[src/rtl/video_timing_gen.sv]
// Raster timing source: pixel/line/frame counters plus sync, blank, burst
// and end-of-line/frame strobes, all registered and aligned to the counters.
module video_timing_gen #(
    parameter int C_H_TOT = 394,
    parameter int C_H_ACT = 320,
    parameter int C_HS_ST = 328,
    parameter int C_HS_W  = 29,
    parameter int C_BU_ST = 362,
    parameter int C_BU_W  = 15,
    parameter int C_V_TOT = 263,
    parameter int C_V_ACT = 240,
    parameter int C_VS_ST = 243,
    parameter int C_VS_W  = 3
) (
    input  logic       CK_i,
    input  logic       RST_i,
    input  logic       CK_EE_i,
    input  logic       RESYNC_i,
    output logic [8:0] HCTRs_o,
    output logic [8:0] VCTRs_o,
    output logic       ACTIVE_o,
    output logic       HSYNC_o,
    output logic       VSYNC_o,
    output logic       CSYNC_o,
    output logic       BURST_o,
    output logic       LINE_END_o,
    output logic       FRAME_END_o,
    output logic [7:0] FRAME_CTRs_o
);

    // Window bounds are 10 bits so a start+width of exactly 512 cannot wrap.
    localparam logic [8:0] L_H_LAST = 9'(C_H_TOT - 1);
    localparam logic [8:0] L_V_LAST = 9'(C_V_TOT - 1);
    localparam logic [9:0] L_H_ACT  = 10'(C_H_ACT);
    localparam logic [9:0] L_V_ACT  = 10'(C_V_ACT);
    localparam logic [9:0] L_HS_ST  = 10'(C_HS_ST);
    localparam logic [9:0] L_HS_END = 10'(C_HS_ST + C_HS_W);
    localparam logic [9:0] L_BU_ST  = 10'(C_BU_ST);
    localparam logic [9:0] L_BU_END = 10'(C_BU_ST + C_BU_W);
    localparam logic [9:0] L_VS_ST  = 10'(C_VS_ST);
    localparam logic [9:0] L_VS_END = 10'(C_VS_ST + C_VS_W);

    logic [8:0] r_hctr;
    logic [8:0] r_vctr;
    logic [7:0] r_frame;
    logic       r_active;
    logic       r_hsync;
    logic       r_vsync;
    logic       r_csync;
    logic       r_burst;
    logic       r_line_end;
    logic       r_frame_end;

    logic       w_h_wrap;
    logic       w_v_wrap;
    logic [8:0] w_h_nxt;
    logic [8:0] w_v_nxt;
    logic [7:0] w_f_nxt;
    logic [9:0] w_h_x;
    logic [9:0] w_v_x;
    logic       w_active;
    logic       w_hsync;
    logic       w_vsync;
    logic       w_burst;
    logic       w_line_end;
    logic       w_frame_end;

    assign w_h_wrap = (r_hctr == L_H_LAST);
    assign w_v_wrap = (r_vctr == L_V_LAST);

    always_comb begin
        w_h_nxt = r_hctr;
        w_v_nxt = r_vctr;
        w_f_nxt = r_frame;
        if (RESYNC_i) begin
            // Restart the raster without counting a frame, even at the natural wrap.
            w_h_nxt = '0;
            w_v_nxt = '0;
        end else if (w_h_wrap) begin
            w_h_nxt = '0;
            if (w_v_wrap) begin
                w_v_nxt = '0;
                w_f_nxt = r_frame + 8'd1;
            end else begin
                w_v_nxt = r_vctr + 9'd1;
            end
        end else begin
            w_h_nxt = r_hctr + 9'd1;
        end
    end

    // Flags decode the next counter values so they land in the same cycle as the counters.
    assign w_h_x       = {1'b0, w_h_nxt};
    assign w_v_x       = {1'b0, w_v_nxt};
    assign w_active    = (w_h_x < L_H_ACT) && (w_v_x < L_V_ACT);
    assign w_hsync     = (w_h_x >= L_HS_ST) && (w_h_x < L_HS_END);
    assign w_vsync     = (w_v_x >= L_VS_ST) && (w_v_x < L_VS_END);
    assign w_burst     = (w_h_x >= L_BU_ST) && (w_h_x < L_BU_END) && !w_vsync;
    assign w_line_end  = (w_h_nxt == L_H_LAST);
    assign w_frame_end = w_line_end && (w_v_nxt == L_V_LAST);

    always_ff @(posedge CK_i) begin
        if (RST_i) begin
            r_hctr      <= '0;
            r_vctr      <= '0;
            r_frame     <= '0;
            r_active    <= 1'b1;
            r_hsync     <= 1'b0;
            r_vsync     <= 1'b0;
            r_csync     <= 1'b0;
            r_burst     <= 1'b0;
            r_line_end  <= 1'b0;
            r_frame_end <= 1'b0;
        end else if (CK_EE_i) begin
            r_hctr      <= w_h_nxt;
            r_vctr      <= w_v_nxt;
            r_frame     <= w_f_nxt;
            r_active    <= w_active;
            r_hsync     <= w_hsync;
            r_vsync     <= w_vsync;
            r_csync     <= w_hsync ^ w_vsync;
            r_burst     <= w_burst;
            r_line_end  <= w_line_end;
            r_frame_end <= w_frame_end;
        end
    end

    assign HCTRs_o      = r_hctr;
    assign VCTRs_o      = r_vctr;
    assign FRAME_CTRs_o = r_frame;
    assign ACTIVE_o     = r_active;
    assign HSYNC_o      = r_hsync;
    assign VSYNC_o      = r_vsync;
    assign CSYNC_o      = r_csync;
    assign BURST_o      = r_burst;
    assign LINE_END_o   = r_line_end;
    assign FRAME_END_o  = r_frame_end;

endmodule

[config.mk]
export PLATFORM = ihp-sg13g2
export DESIGN_NAME = video_timing_gen
export DESIGN_NICKNAME = d
export VERILOG_FILES = /design/src/rtl/video_timing_gen.sv
export SDC_FILE = /design/constraint.sdc
export NUM_CORES = 1
export LEC_CHECK = 0
export BUFFER_PORTS_ARGS = -buffer_cell sg13g2_buf_4
export CAP_MARGIN = 5
export CORE_MARGIN = 18
export CORE_UTILIZATION = 35
export DETAILED_ROUTE_END_ITERATION = 8
export GPL_TIMING_DRIVEN = 1
export HOLD_SLACK_MARGIN = 0.15
export REMOVE_ABC_BUFFERS = 1
export SLEW_MARGIN = 30
export SYNTH_ARGS = -nofsm -noshare
export SYNTH_HDL_FRONTEND = slang
export SYNTH_SLANG_ARGS = --single-unit
[constraint.sdc]
create_clock -name CK_i -period 2 [get_ports CK_i]
set_input_delay 0.1 -clock CK_i [delete_from_list [all_inputs] [get_ports CK_i]]
set_output_delay 0.1 -clock CK_i [all_outputs]
set_load 0.005 [all_outputs]
==> summary.md, run 1 <==
| Metric | Value |
|---|---|
| Max FO, Critical Path | `6` |
| Metal2 Routed Length | `4220 um` |
| Sequential Power Share | `0.690` |
| Total track usage | `0.0599` |
| CTS sink count | `33` |
| Fmax | `614 MHz` |
| Vias in the first global route | `1996` |
| Buffers from clock root to sink, at most | `2` |
| Final setup violation count | `0` |
| HPWL Detailed | `6140 um` |
| Area Growth Syn to Fin | `26.0%` |
| Ys flop type | `dfrbpq_1` |
| Least-Margin Pin Slew | `0.357 ns` |
| Crit-path most repeated cell | `nand4_1` |
| Resized Gates After CTS | `0` |
| Int Pwr | `1.08 mW` |
| Slew Limit Headroom | `0.858` |
| Ratio of total power to cell area | `279 mW/mm2` |
| Clock root buffer master | `buf_4` |
| Clock power frac | `0.266` |
| Die height | `138 um` |
| Design Area, Final | `0.00463 mm2` |
| Switch Pwr | `0.209 mW` |
| DRC viols | `0` |
| CP max stage cell | `and3_1` |
| Status | `finished clean` |
| I/O pin count | `37` |
| Clock Skews | `0.00569 ns` |
| Critical path buffers and inverters | `0` |
| Ranking of synthesized cells by area | `dfrbpq_1 44%, nor2_1 7.9%, a21oi_1 6.2%` |
| Worst skew pair latency | `0.23 ns` |
| Post-Syn Area | `0.00368 mm2` |
| RSZ-0062 raised after global routing | `false` |
| Sw Share | `0.162` |
| Worst IR Drop VDD | `0.00390 V` |
| Netlist cell types | `34` |
| YS warnings | `1` |
| Ratio of cells with drive above 1 in the final layout | `0.159` |
| Vias/cell | `5.84` |
| N_diodes | `0` |
| Sequential-to-total area share from yosys stat | `0.440` |
| Final Util | `0.461` |
| Flops & latches, synth | `33` |
| Arrival time of the worst setup path | `1.74 ns` |
| Placed cells | `321` |
| Fin cells | `339` |
| Starting DRT DRC Count | `126` |
| Crit-path cells | `nor4_1, nand4_1, nor4_2, and3_1, nand4_1, xor2_1, nor2_1` |
| Pre-CTS setup slack | `0.404 ns` |
| Fin. Hold Viols | `0` |
| Max-fanout violation count | `0` |
| Initial antenna violation count | `0` |
| Sum of negative setup slack | `0 ns` |
| MaxCap Viol Count | `0` |
| DR WL Metal4 | `187 um` |
| Top delay family on crit path | `simple AND/OR/NAND/NOR gates` |
| Setup CP Type | `flop to flop` |
| First-pass GRT wire length | `12600 um` |
| GRT overflow | `0` |
| Die W | `138 um` |
| Tap Count | `0` |
| Synth cell count leaders | `40 x nor2_1, 33 x dfrbpq_1, 25 x a21oi_1` |
| Hold Slack | `0.171 ns` |
| Starting density of the core | `0.366` |
| Cts-stage hold buffer count | `2` |
| Critical Path Max Stage Delay | `0.25 ns` |
| Syn_area_per_cell | `14.7 um2` |
| # rows | `26` |
| Routed via count | `1980` |
| CTS Buf Count | `9` |
| Post-Route WL | `7910 um` |
| Metal3 WL | `3500 um` |
| Worst hold path type | `input pin to flop` |
| PortBufs | `36` |
| Worst path required time | `2.11 ns` |
| Synth area leader | `dfrbpq_1` |
| Tot Pwr | `1.29 mW` |
| CP Capture Type | `flop` |
| Largest net degree at the start of global routing | `9` |
| Combinational Power Share | `0.044` |
| Core ar. | `0.0100 mm2` |
| Total setup buffers inserted after CTS | `0` |
| Final worst-path setup slack | `0.372 ns` |
| Synth Instances | `250` |
| Post-layout min period | `1.63 ns` |
| First-pass iteration count of the detailed router | `4` |
| Top-area cell type share of the netlist area | `0.440` |
| Placed cell area | `0.00443 mm2` |
| Worst Setup Start Kind | `flop` |
| H-tree depth | `3` |
| Die area | `0.0192 mm2` |
| WL/cell | `23.3 um` |
| Leakage Power | `355 nW` |
| CTS clk-pin slew, worst paths | `0.04 ns` |
| Placer congestion estimate | `0.484` |
| Count of final max-slew check failures | `0` |
| Top Layer Used | `Metal4` |
| Count leader, synth | `nor2_1` |
| Period utilization | `0.814` |
| CTS tree | `done` |
| ANT nets after route | `0` |
| Fin nets | `338` |
-- cells by family (layout without fill, tap and decap cells) --
kind of cell | after synthesis | count (layout) | share of synthesized area
xor+xnor | 12 | 12 | 0.0474
simple gates | 122 | 122 | 0.310
flops | 33 | 33 | 0.440
compound gates | 56 | 56 | 0.146
other cells | 1 | 33 | 0.00197
buf+inv | 25 | 82 | 0.0499
mux | 1 | 1 | 0.00494
-- layout make-up --
type	instances	area (um2)
clock buffers	9	131
clock inverters	7	38.1
fillers	630	5420
inverters	11	59.9
multi-input cells	191	1870
flip-flops and latches	33	1620
tie cells	33	240
repair buffers	55	679
-- cells in the final DEF, fill, tap and decap left out --
master / Yosys / final
nor2b_2: 3 / 3
a21o_1: 1 / 1
nand2_2: 1 / 1
buf_1: 10 / 17
nand2b_1: 2 / 2
or3_1: 1 / 1
o21ai_1: 21 / 21
a21oi_1: 25 / 25
nand4_1: 14 / 14
or2_1: 1 / 1
nor4_1: 3 / 3
nor2_2: 1 / 1
nor4_2: 2 / 2
xnor2_1: 5 / 5
and4_1: 2 / 2
dlygate4sd3_1: 0 / 2
nor2b_1: 2 / 2
buf_4: 0 / 45
dfrbpq_1: 33 / 33
a221oi_1: 2 / 2
and2_1: 4 / 4
inv_1: 11 / 18
nor3_1: 9 / 9
a22oi_1: 7 / 7
tiehi: 1 / 33
or4_1: 2 / 2
nand3_1: 13 / 13
mux2_1: 1 / 1
and3_1: 4 / 4
nand2_1: 14 / 14
nor3_2: 2 / 2
xor2_1: 7 / 7
nand3b_1: 2 / 2
nor2_1: 40 / 40
-- power by group through the flow --
stage          logic, mW  registers (mW)  clock network (mW)
4_1_cts           0.0561           0.892               0.358
6_report          0.0571           0.893               0.343
3_3_place_gp      0.0532           0.903                   0
3_5_place_dp      0.0534           0.903                   0
2_1_floorplan     0.0235           0.904                   0
5_1_grt           0.0643           0.891               0.392
-- worst min-delay path, cell delays in order --
cell and delay, ns:
buf_4 0.06, nand2_2 0.06, or4_1 0.09, a21oi_1 0.05
-- worst paths after layout --
kind | endpoint | cells after the start | from | slack, ns
worst max-delay path | FRAME_CTRs_o[6]$_SDFFE_PP0P_ | 7 | VCTRs_o[3]$_SDFFE_PP0P_ | 0.37
worst min-delay path | HCTRs_o[4]$_SDFFE_PP0P_ | 4 | CK_EE_i | 0.17
worst max register to register | FRAME_CTRs_o[6]$_SDFFE_PP0P_ | 7 | VCTRs_o[3]$_SDFFE_PP0P_ | 0.37
worst min register to register | FRAME_END_o$_SDFFE_PP0P_ | 2 | FRAME_END_o$_SDFFE_PP0P_ | 0.30
-- state kept, by name, summed over array words and instances (netlist names) --
register / count
ACTIVE_o: 1
HSYNC_o: 1
BURST_o: 1
LINE_END_o: 1
VCTRs_o: 9
CSYNC_o: 1
FRAME_END_o: 1
FRAME_CTRs_o: 8
VSYNC_o: 1
HCTRs_o: 9
-- per-layer routing --
metal	vias up	GRT usage
Metal5	-	0
Metal1	1047	-
Metal2	894	0.150
Metal3	39	0.0949
Metal4	0	0.00122
(Power assumes the default switching activity.)
==> run 2, diff against run 1 <==
==> constraint.sdc (replaced) <==
create_clock -name CK_i -period 1.6 [get_ports CK_i]
set_input_delay 0.08 -clock CK_i [delete_from_list [all_inputs] [get_ports CK_i]]
set_output_delay 0.08 -clock CK_i [all_outputs]
set_load 0.005 [all_outputs]
==> run 2 against run 1 <==
Register-to-register slack got worse by 0.28 ns; highest routed layer unchanged; largest power group unchanged; cell area up 3.1%; via count is 3.9% higher; worst setup slack got worse by 0.28 ns; clock-buffer cell count is the same; core utilization rose by 1.4 points.
==> summary.md, run 2 (same netlist as run 1, synthesis figures left out) <==
| Metric | Value |
|---|---|
| Status | `finished clean (unchanged)` |
| Final worst-path setup slack | `0.0912 ns (was 0.372 ns)` |
| CP max stage cell | `and4_1 (was and3_1)` |
| Fin nets | `356 (was 338)` |
| MaxCap Viol Count | `0 (unchanged)` |
| Fmax | `663 MHz (was 614 MHz)` |
| Ratio of cells with drive above 1 in the final layout | `0.165 (was 0.159)` |
| Total track usage | `0.0597 (was 0.0599)` |
| CTS Buf Count | `9 (unchanged)` |
| Max FO, Critical Path | `7 (was 6)` |
| Count of final max-slew check failures | `0 (unchanged)` |
| Critical path buffers and inverters | `0 (unchanged)` |
| N_diodes | `0 (unchanged)` |
| PortBufs | `36 (unchanged)` |
| First-pass iteration count of the detailed router | `4 (unchanged)` |
| GRT overflow | `0 (unchanged)` |
| Slew Limit Headroom | `0.891 (was 0.858)` |
| Hold Slack | `0.163 ns (was 0.171 ns)` |
| Clock root buffer master | `buf_4 (unchanged)` |
| # rows | `26 (unchanged)` |
| CTS sink count | `33 (unchanged)` |
| Initial antenna violation count | `0 (unchanged)` |
| Worst Setup Start Kind | `flop (unchanged)` |
| Worst r2r src | `HCTRs_o[2]$_SDFFE_PP0P_ (was VCTRs_o[3]$_SDFFE_PP0P_)` |
| Fin. Hold Viols | `0 (unchanged)` |
| Post-layout min period | `1.51 ns (was 1.63 ns)` |
| Worst hold path type | `input pin to flop (unchanged)` |
| Setup CP Type | `flop to flop (unchanged)` |
| ANT nets after route | `0 (unchanged)` |
| Tap Count | `0 (unchanged)` |
| Clock Skews | `0.00462 ns (was 0.00569 ns)` |
| Core ar. | `0.0100 mm2 (unchanged)` |
| Leakage Power | `347 nW (was 355 nW)` |
| Sum of negative setup slack | `0 ns (unchanged)` |
| Final setup violation count | `0 (unchanged)` |
| Starting density of the core | `0.366 (unchanged)` |
| Hold depth | `5 (was 4)` |
| I/O pin count | `37 (unchanged)` |
| Arrival time of the worst setup path | `1.60 ns (was 1.74 ns)` |
| Least-Margin Pin Slew | `0.273 ns (was 0.357 ns)` |
| Area Growth Syn to Fin | `30.0% (was 26.0%)` |
| Worst skew pair latency | `0.23 ns (about the same)` |
| Starting DRT DRC Count | `168 (was 126)` |
| CTS clk-pin slew, worst paths | `0.04 ns (about the same)` |
| Vias/cell | `5.76 (was 5.84)` |
| Largest net degree at the start of global routing | `9 (unchanged)` |
| Buffers from clock root to sink, at most | `2 (unchanged)` |
| R2R depth | `7 (unchanged)` |
| Die area | `0.0192 mm2 (unchanged)` |
| Placer congestion estimate | `0.504 (was 0.484)` |
| CP Capture Type | `flop (unchanged)` |
| Crit-path cells | `nor2b_2, and4_1, nand4_1, xor2_1, nor2_1, or4_1, a221oi_1 (was nor4_1, nand4_1, nor4_2, and3_1, nand4_1, xor2_1, nor2_1)` |
| RSZ-0062 raised after global routing | `false (unchanged)` |
| Critical Path Max Stage Delay | `0.28 ns (was 0.25 ns)` |
| First-pass GRT wire length | `12800 um (was 12600 um)` |
| Worst path required time | `1.69 ns (was 2.11 ns)` |
| Hold path start | `CK_EE_i (unchanged)` |
| Final Util | `0.475 (was 0.461)` |
| Pre-CTS setup slack | `0.103 ns (was 0.404 ns)` |
| Ratio of total power to cell area | `340 mW/mm2 (was 279 mW/mm2)` |
| Routed via count | `2058 (was 1980)` |
| Tot Pwr | `1.62 mW (was 1.29 mW)` |
| Fillers | `624 (was 630)` |
| H-tree depth | `3 (unchanged)` |
| Vias in the first global route | `2055 (was 1996)` |
| CTS tree | `done (unchanged)` |
| Die W | `138 um (unchanged)` |
| Hold EP | `FRAME_CTRs_o[0]$_SDFFE_PP0P_ (was HCTRs_o[4]$_SDFFE_PP0P_)` |
| HPWL Detailed | `6290 um (was 6140 um)` |
| Worst IR Drop VDD | `0.00435 V (was 0.00390 V)` |
| DRC viols | `0 (unchanged)` |
| Period utilization | `0.943 (was 0.814)` |
| Commonest non-fill, non-tap cells in the layout | `45 x buf_4, 40 x nor2_1, 33 x dfrbpq_1, 33 x tiehi, 31 x buf_1 (was 45 x buf_4, 40 x nor2_1, 33 x dfrbpq_1, 33 x tiehi, 25 x a21oi_1)` |
| RR Endpoint | `CSYNC_o$_SDFFE_PP0P_ (was FRAME_CTRs_o[6]$_SDFFE_PP0P_)` |
| Commonest non-fill, non-tap cell in the layout | `buf_4 (unchanged)` |
| Flop-to-flop setup slack | `0.09 ns (was 0.37 ns)` |
| WL/cell | `22.3 um (was 23.3 um)` |
| Top delay family on crit path | `simple AND/OR/NAND/NOR gates (unchanged)` |
| Post-Route WL | `7950 um (was 7910 um)` |
| Die height | `138 um (unchanged)` |
| Max-fanout violation count | `0 (unchanged)` |
run 2: changes by cell type in the layout (fill, tap and decap cells not counted), sizes merged:
cell,delta
buf,+18
run 2: layout make-up:
cell class / count / area, um2 / area share
multi-input combinational: 191 / 1880 / 0.393
sequential: 33 / 1620 / 0.338
timing repair buffer: 73 / 816 / 0.171
tie: 33 / 240 / 0.0501
clock buffer: 9 / 131 / 0.0273
inverter: 11 / 59.9 / 0.0125
clock inverter: 7 / 38.1 / 0.00798
run 2: worst max path at each step:
stage | start | endpoint | depth (start not counted)
6_report | HCTRs_o[2]$_SDFFE_PP0P_ | CSYNC_o$_SDFFE_PP0P_ | 7
5_1_grt | VCTRs_o[3]$_SDFFE_PP0P_ | FRAME_CTRs_o[6]$_SDFFE_PP0P_ | 7
4_1_cts | HCTRs_o[2]$_SDFFE_PP0P_ | CSYNC_o$_SDFFE_PP0P_ | 7
3_5_place_dp | VCTRs_o[3]$_SDFFE_PP0P_ | CSYNC_o$_SDFFE_PP0P_ | 8
3_3_place_gp | VCTRs_o[3]$_SDFFE_PP0P_ | CSYNC_o$_SDFFE_PP0P_ | 8
2_1_floorplan | HCTRs_o[0]$_SDFFE_PP0P_ | FRAME_CTRs_o[6]$_SDFFE_PP0P_ | 7
run 2: repair_timing:
item / 4_1_cts / 5_1_grt
setup buffers: 0 / 2
gates resized for setup: 0 / 3
hold buffers: 2 / 0
endpoints found under the hold margin: 4 / 0
setup endpoints to repair: 0 / 2
run 2: through the flow:
stage | cells | area (um2)
final | 357 | 4780
after global routing | 357 | 4780
after CTS | 355 | 4750
after detailed placement | 337 | 4550
after global placement | 337 | 4550
after floorplan | 268 | 3780
run 2: layer usage:
metal / GRT usage / vias to the layer above / wire [um]
Metal1: - / 1086 / -
Metal4: 0.00122 / 0 / 215
Metal2: 0.151 / 919 / 4220
Metal3: 0.0936 / 53 / 3520
Metal5: 0 / - / 0
run 2: worst min-delay path, stage by stage:
cell     delay (ns)
buf_4          0.07
nand2_2        0.05
nor4_2         0.05
xnor2_1        0.07
nor2_1         0.03
run 2: report_power, final:
group	total [mW]	internal [mW]	switching, mW
logic	0.0748	0.0223	0.0524
clock network	0.434	0.219	0.214
registers	1.12	1.11	0.00116
